$ cat config.mk
export PLATFORM = ihp-sg13g2
export DESIGN_NAME = snitch_catch_arbiter
export DESIGN_NICKNAME = d
export VERILOG_FILES = /design/src/rtl/snitch_catch_arbiter.sv
export SDC_FILE = /design/constraint.sdc
export NUM_CORES = 1
export LEC_CHECK = 0
export ABC_CLOCK_PERIOD_IN_PS = 1700
export BUFFER_PORTS_ARGS = -buffer_cell sg13g2_buf_4
export CAP_MARGIN = 20
export CORE_MARGIN = 25
export CORE_UTILIZATION = 49
export DETAILED_ROUTE_END_ITERATION = 16
export GPL_TIMING_DRIVEN = 0
export PLACE_DENSITY = 0.78
export SYNTH_ARGS = -nofsm -noshare
export SYNTH_HDL_FRONTEND = slang
export SYNTH_SLANG_ARGS = --single-unit
$ cat constraint.sdc
create_clock -name clk -period 1.7 [get_ports clk]
set_input_delay 0.085 -clock clk [delete_from_list [all_inputs] [get_ports clk]]
set_output_delay 0.085 -clock clk [all_outputs]
set_load 0.05 [all_outputs]
$ cat src/rtl/snitch_catch_arbiter.sv
// Composites snitch/seeker/background pixels, measures per-frame sprite overlap and runs the
// IDLE/CHASE/COOLDOWN game phase. Optional macro SNITCH_CATCH_FLASH_EN flashes the snitch in cooldown.
module snitch_catch_arbiter #(
  parameter int unsigned H_ACTIVE        = 640,
  parameter int unsigned V_ACTIVE        = 480,
  parameter logic [15:0] CATCH_THRESH    = 16'd50,
  parameter int unsigned CATCH_FRAMES    = 3,
  parameter int unsigned COOLDOWN_FRAMES = 120
) (
  input  logic        clk,
  input  logic        reset,
  input  logic [8:0]  row,
  input  logic [9:0]  col,
  input  logic        snitch,
  input  logic [7:0]  snitch_color,
  input  logic        seeker,
  input  logic [7:0]  seeker_color,
  input  logic [7:0]  bg_color,
  input  logic        start,
  output logic [7:0]  pixel_color,
  output logic        snitch_powerup,
  output logic        caught,
  output logic [7:0]  score,
  output logic [15:0] overlap_count,
  output logic [1:0]  phase
);

  typedef enum logic [1:0] {
    StIdle     = 2'd0,
    StChase    = 2'd1,
    StCooldown = 2'd2
  } phase_e;

  localparam logic [3:0] CatchFrames = 4'(CATCH_FRAMES);
  localparam logic [7:0] CoolFrames  = 8'(COOLDOWN_FRAMES);

  phase_e      state_q;
  logic [7:0]  pixel_q;
  logic        powerup_q;
  logic        caught_q;
  logic [7:0]  score_q;
  logic [15:0] overlap_q;
  logic [15:0] acc_q;
  logic [3:0]  hits_q;
  logic [7:0]  cool_q;

  logic        active;
  logic        frame_end;
  logic        overlap_hit;
  logic        snitch_show;
  logic [15:0] acc_total;
  logic [3:0]  hits_inc;
  logic [7:0]  pixel_d;

  always_comb begin
    active      = (32'(row) < V_ACTIVE) && (32'(col) < H_ACTIVE);
    frame_end   = active && (32'(row) == V_ACTIVE - 1) && (32'(col) == H_ACTIVE - 1);
    overlap_hit = active && snitch && seeker && (state_q == StChase);
    // Saturate rather than wrap so a huge overlap never looks like a miss.
    acc_total   = (overlap_hit && (acc_q != 16'hFFFF)) ? acc_q + 16'd1 : acc_q;
    hits_inc    = (acc_total >= CATCH_THRESH) ? hits_q + 4'd1 : 4'd0;

    snitch_show = snitch;
`ifdef SNITCH_CATCH_FLASH_EN
    if ((state_q == StCooldown) && cool_q[3]) begin
      snitch_show = 1'b0;
    end
`endif

    pixel_d = 8'd0;
    if (active) begin
      if (snitch_show) begin
        pixel_d = snitch_color;
      end else if (seeker) begin
        pixel_d = seeker_color;
      end else begin
        pixel_d = bg_color;
      end
    end
  end

  always_ff @(posedge clk or posedge reset) begin
    if (reset) begin
      state_q   <= StIdle;
      pixel_q   <= 8'd0;
      powerup_q <= 1'b0;
      caught_q  <= 1'b0;
      score_q   <= 8'd0;
      overlap_q <= 16'd0;
      acc_q     <= 16'd0;
      hits_q    <= 4'd0;
      cool_q    <= 8'd0;
    end else begin
      pixel_q  <= pixel_d;
      caught_q <= 1'b0;

      if (frame_end) begin
        overlap_q <= acc_total;
        acc_q     <= 16'd0;
      end else begin
        acc_q <= acc_total;
      end

      unique case (state_q)
        StIdle: begin
          if (start) begin
            state_q   <= StChase;
            powerup_q <= 1'b1;
            hits_q    <= 4'd0;
          end
        end
        StChase: begin
          if (frame_end) begin
            if (hits_inc == CatchFrames) begin
              caught_q  <= 1'b1;
              score_q   <= (score_q == 8'hFF) ? score_q : score_q + 8'd1;
              hits_q    <= 4'd0;
              cool_q    <= CoolFrames;
              state_q   <= StCooldown;
              powerup_q <= 1'b0;
            end else begin
              hits_q <= hits_inc;
            end
          end
        end
        StCooldown: begin
          if (frame_end) begin
            cool_q <= cool_q - 8'd1;
            if (cool_q == 8'd1) begin
              state_q   <= StChase;
              powerup_q <= 1'b1;
            end
          end
        end
        default: begin
          state_q   <= StIdle;
          powerup_q <= 1'b0;
        end
      endcase
    end
  end

  assign pixel_color    = pixel_q;
  assign snitch_powerup = powerup_q;
  assign caught         = caught_q;
  assign score          = score_q;
  assign overlap_count  = overlap_q;
  assign phase          = state_q;

endmodule
# After elaboration in Yosys (flattened, before gate mapping)
# Cells that the tools add are included.
# classes
n_addsub	4
mul	0
div_mod_pow	0
n_lt_le_gt_ge	3
eq_ne	13
shifts	0
muxes	29
n_bitwise	1
n_reduce_logical	14
# ops
operator	count
$mux 8	6
$mux 16	2
$add 16x1->16 const B	1
$ge 16x6->1 const B	1
$mux 4	4
$ne 16x16->1 const B	1
$pmux 8 s2	1
$eq 10x10->1 const B	1
$lt 10x10->1 const B	1
$mux 2	5
$eq 9x9->1 const B	1
$lt 9x9->1 const B	1
$add 8x1->8 const B	1
$eq 8x1->1 const B	1
$eq 8x8->1 const B	1
$mux 1	8
$ne 2x2->1 const B	4
$pmux 4 s2	1
$reduce_and 4->1	2
$sub 8x1->8 const B	1
$logic_and 1x1->1	7
$pmux 2 s3	1
$reduce_and 5->1	1
$add 4x1->4 const B	1
9 further kinds	10
# word_totals
regBits	64
latch_bits	0
mem_bits_rw	0
mem_bits_ro	0
inputBits	48
output_inout_bits	36
elab_cells	73
n_memories	0

# Logic depth before layout (Yosys ltp)
# depth
word_depth	13
depth_mapped	10

# Worst setup path before layout
# OpenSTA, ideal clock, no wires.
# synth_timing
kind	register to register
startpoint	register snitch_powerup (netlist name)
endpoint	register hits_q[3]
setup_time_ns	0.121
arrival_time_ns	1.813
required_ns	1.579
setup_slack_ns	-0.235
path_stages_with_launch	10
synth_period_minus_slack_ns	1.935
cell_sequence	dfrbpq_1 nor2b_1 nand4_1 buf_1 nor4_1 mux2_1 nor4_2 buf_8 nor3_1 or3_1
# synth_rtl
element	line	rtl
end signal, assigned	122	hits_q <= hits_inc;
end, declared	44	logic [3:0] hits_q;

# Worst setup path after layout
# layout_timing
startpoint	register acc_q[6]
endpoint	register cool_q[3]
# layout_via
elab_chain_cells	8
elab_cells_between_ends	9
cone_classes	1 x add/sub; 1 x order compare; 3 x eq/ne; 2 x mux; 2 x reduce/logical
# layout_rtl
element	line	rtl
start, declared	43	logic [15:0] acc_q;
start signal, assigned	101	acc_q <= acc_total;
parallel branches: the longest is 2 deep, another holds $add 16x1->16	-	
$mux 16 (*)	60	acc_total = (overlap_hit && (acc_q != 16'hFFFF)) ? acc_q + 16'd1 : acc_q;
$ge 16x6->1 (*)	61	hits_inc = (acc_total >= CATCH_THRESH) ? hits_q + 4'd1 : 4'd0;
$mux 4 (*)	61	
$eq 4x2->1 (*)	114	if (hits_inc == CatchFrames) begin
$ne 2x1->1 (no source line) (*)	-	
$reduce_and 4->1 (no source line) (*)	-	
end signal, assigned	118	cool_q <= CoolFrames;
end signal, assigned	128	cool_q <= cool_q - 8'd1;
end, declared	45	logic [7:0] cool_q;
# Mark *: on every way between the ends.
# A chain may end at the register's enable or synchronous reset.

==> impl_table.tex <==
\begin{tabular}{lr}
\hline
Metric & Value \\
\hline
\multicolumn{2}{l}{\textbf{Die}} \\
\quad Area of the core region & 11,500 um\^{}2 \\
\quad Width of the chip & roughly 160 um \\
\quad TAP cells & 0 \\
\quad IO Count & 84 \\
\quad Die outline height & around 160 um \\
\quad Row count & 28 \\
\quad Initial standard-cell utilization of the core & roughly half \\
\quad Area of the die & 25,300 um\^{}2 \\
\multicolumn{2}{l}{\textbf{Logic synthesis}} \\
\quad Post-synthesis sequential element count & between 60 and 70 \\
\quad Syn Nets & $\sim$400 \\
\quad Cell taking the most area after synthesis & sg13g2\_dfrbpq\_1 \\
\quad Proportion of synthesized chip area in sequential cells & between 50\% and 60\% \\
\quad Post-synth cell types & 32 \\
\quad Most common cell in the netlist & sg13g2\_dfrbpq\_1 \\
\quad Most frequent cells after synthesis & 63 x sg13g2\_dfrbpq\_1, 49 x sg13g2\_nand2\_1, 37 x sg13g2\_nor2\_1 \\
\quad Top cell type's share of synthesized area & between 50 and 60\% \\
\quad Total of warnings raised by yosys & 1 \\
\quad Synthesized instance count & 351 \\
\quad Cell types occupying the most area after synthesis & sg13g2\_dfrbpq\_1 53\%, sg13g2\_nand2\_1 6.1\%, sg13g2\_nor2\_1 4.6\%, sg13g2\_a21oi\_1 3.7\%, sg13g2\_o21ai\_1 3.7\% \\
\quad Average cell area after synthesis & 16.6 um\^{}2 \\
\quad Post-synth design cell area & between 5000 and 6000 um\^{}2 \\
\quad Most used flip-flop cell after synthesis & sg13g2\_dfrbpq\_1 \\
\multicolumn{2}{l}{\textbf{Finish}} \\
\quad Layout area overhead & 39.9\% \\
\quad Share of the core filled with cells in the final layout & between 70\% and 80\% \\
\quad Antenna diode instance count & 0 \\
\quad Fraction of final layout cells with drive strength greater than 1 & about 28\% \\
\quad Final-stage net count & between 500 and 600 \\
\quad Filler cell count & $\sim$500 \\
\multicolumn{2}{l}{\textbf{STA}} \\
\quad Actual slew at the worst max-slew pin & about 0.31 ns \\
\quad Final-report hold violation count & 0 \\
\quad Final critical path time including I/O delays and setup & 1.82 ns \\
\quad Highest attainable clock frequency & about 550 MHz \\
\quad Setup-violating endpoint count in the final report & 20 \\
\quad Post-route setup TNS & -1.28 ns \\
\quad RSZ-0062 raised after global routing & true \\
\quad Final Cycle Share & 107\% \\
\quad Tightest hold margin & approximately 0.011 ns \\
\quad Final setup margin & -0.121 ns \\
\quad Number of slew-limit violations in the final report & 0 \\
\quad Setup clock skew after layout & approximately 0.0043 ns \\
\quad Max-fanout violation count & 1 \\
\quad Worst max-slew margin expressed relative to the limit & between 80 and 90\% \\
\multicolumn{2}{l}{\textbf{Worst setup path}} \\
\quad Setup Crit Path Kind & reg -> reg \\
\quad Highest net fanout along the worst path & 8 \\
\quad CP startpoint kind & flip-flop \\
\quad Crit path arrival time & about 2 ns \\
\quad Crit path required time & about 1.9 ns \\
\quad Cell depth of the worst flop-to-flop path & 12 \\
\quad Critical path endpoint category & flip-flop \\
\multicolumn{2}{l}{\textbf{Clock network}} \\
\quad TritonCTS Sinks & 63 \\
\quad TritonCTS clock tree & built \\
\quad Buffers from clock root to sink, at most & 2 \\
\quad Clock-pin slew reported for the worst setup and hold paths after clock tree synthesis & 0.03 ns \\
\quad Insertion delay of the later-clocked pin in the worst-skew pair & about 0.33 ns \\
\quad Clock Root Buffer & sg13g2\_buf\_4 \\
\quad CTS buffer count & 17 \\
\quad Clock H-tree levels & 4 \\
\multicolumn{2}{l}{\textbf{Min path}} \\
\quad WHS Path Cells & 5 \\
\quad Path category of the worst min-delay check & in -> reg \\
\multicolumn{2}{l}{\textbf{Global routing}} \\
\quad Via count of the first global-routing pass & about 3.3k \\
\quad Remaining global-route overflow & 0 \\
\quad Total global routing track utilization & under 10\% \\
\quad Number of antenna violations at the first check in global routing & 0 \\
\quad Global-route wire length before repair & about 22,000 um \\
\quad Largest net degree at the start of global routing & 17 \\
\multicolumn{2}{l}{\textbf{Routing}} \\
\quad Highest routed layer & Metal4 \\
\quad DR vias & $\sim$3.2k \\
\quad Wire length reported by the detailed router & between 10,000 and 15,000 um \\
\quad First-iteration detailed-routing DRC count & roughly 170 \\
\quad Final routed wire length divided by cell count & 27.5 um \\
\quad Metal2 WL & $\sim$7000 um \\
\quad Post-route ant nets & 0 \\
\quad Number of detailed-route iterations in the first pass & 4 \\
\quad Metal3 routed WL & 6570 um \\
\quad Metal4 Routed Length & 517 um \\
\quad Final routed DRC violation total & 0 \\
\quad Detail-routed via count per cell & around 6.2 \\
\multicolumn{2}{l}{\textbf{Job}} \\
\quad Max capacitance violation total & 0 \\
\multicolumn{2}{l}{\textbf{Placed design}} \\
\quad Buffers added on ports & just over 80 \\
\quad Setup slack after placement & -0.535 ns \\
\quad Final HPWL DP & approximately 10,000 um \\
\quad GPL Wtd Cong & 0.585 \\
\multicolumn{2}{l}{\textbf{Power and ir drop}} \\
\quad Leakage power & roughly 270 nW \\
\quad Max rail drop VDD & about 10 mV \\
\quad Cell area power density & approximately 440 nW/um\^{}2 \\
\multicolumn{2}{l}{\textbf{Outcome}} \\
\quad Failing checks & max-fanout violations, negative setup slack \\
\quad Result of the run & finished with violations \\
\hline
\end{tabular}
-- cells in the final DEF (no fill, tap or decap), types with 7 or more instances in the layout --
| cell | n |
|---|---|
| sg13g2_a21oi_1 | 23 |
| sg13g2_nand3_1 | 9 |
| sg13g2_buf_1 | 51 |
| sg13g2_nor4_2 | 10 |
| sg13g2_buf_2 | 8 |
| sg13g2_nor4_1 | 8 |
| sg13g2_buf_8 | 19 |
| sg13g2_nor2b_1 | 7 |
| sg13g2_nand4_1 | 9 |
| sg13g2_dfrbpq_1 | 51 |
| sg13g2_inv_1 | 9 |
| sg13g2_dfrbpq_2 | 12 |
| sg13g2_nand2b_1 | 16 |
| sg13g2_o21ai_1 | 24 |
| sg13g2_nor3_1 | 10 |
| sg13g2_nand2_1 | 49 |
| sg13g2_dlygate4sd3_1 | 8 |
| sg13g2_xor2_1 | 13 |
| sg13g2_nor2_1 | 34 |
| sg13g2_xnor2_1 | 12 |
| sg13g2_buf_4 | 84 |
-- what timing repair did --
item / in CTS / in global routing
hold endpoints to repair: 8 / 0
hold buffers: 8 / 0
setup endpoints to repair: 29 / 26
pin swaps: 9 / 25
setup buffers: 22 / 13
cloned: 0 / 0
resized for setup: 17 / 22
-- cells by family after synthesis --
group	count (synthesis)	synth area share, %
flops	63	52.9
xor+xnor	25	6.22
mux	2	0.622
buf+inv	20	2.55
compound gates	58	9.54
simple gates	183	28.2
-- power by group --
part	internal (mW)	switching, mW
Clock	0.709	0.408
Combinational	0.151	0.156
Sequential	2.10	0.0529
Total	2.96	0.617
-- routing by layer --
metal	vias to the layer above	global-route usage (%)
Metal1	1591	-
Metal2	1484	18.0
Metal3	102	12.5
Metal4	0	0.0874
Metal5	-	0
-- layout make-up --
cell class | instances | area (um^2) | share of cell area [%]
Inverter | 8 | 43.5 | 0.533
Multi-Input combinational cell | 268 | 2720 | 33.3
Sequential cell | 63 | 3110 | 38.1
Clock buffer | 17 | 392 | 4.80
Clock inverter | 1 | 5.44 | 0.0667
Timing Repair Buffer | 142 | 1780 | 21.8
Buffer | 12 | 112 | 1.38
-- worst max-delay path: stages (launching register included) --
cell and delay [ns]:
sg13g2_dfrbpq_2 0.20, sg13g2_nand4_1 0.16, sg13g2_buf_2 0.13, sg13g2_nor4_2 0.16
sg13g2_buf_2 0.13, sg13g2_buf_1 0.08, sg13g2_or3_1 0.10, sg13g2_a221oi_1 0.12
sg13g2_nor4_2 0.21, sg13g2_buf_2 0.15, sg13g2_nor2_2 0.05, sg13g2_buf_8 0.10
sg13g2_or3_1 0.12
-- final timing paths --
| path | to | startpoint | slack, ns |
|---|---|---|---|
| worst max-delay path | cool_q[3] | acc_q[6] | -0.12 |
| worst min-delay path | pixel_color[7] | seeker_color[7] | 0.01 |
| worst max register to register | cool_q[3] | acc_q[6] | -0.12 |
| worst min register to register | overlap_count[2] | overlap_count[2] | 0.29 |
| max in group asynchronous | overlap_count[1] | reset | 0.85 |
| min in group asynchronous | score[7] | reset | 0.09 |
-- sequential cells by signal, summed over array words and instances, names as in the netlist --
name,cells
acc_q,16
caught,1
cool_q,8
hits_q,4
overlap_count,16
phase,1
pixel_color,8
score,8
snitch_powerup,1
-- per-stage QoR --
step / cells / power, mW / instance area [um^2]
final: 511 / 3.58 / 8170
after global routing: 511 / 3.70 / 8170
after CTS: 500 / 3.56 / 7970
after detailed placement: 453 / 2.43 / 7210
after global placement: 433 / 2.42 / 7060
after floorplan: 351 / 2.31 / 5870
No activity file was read; power rests on OpenSTA's default activity.
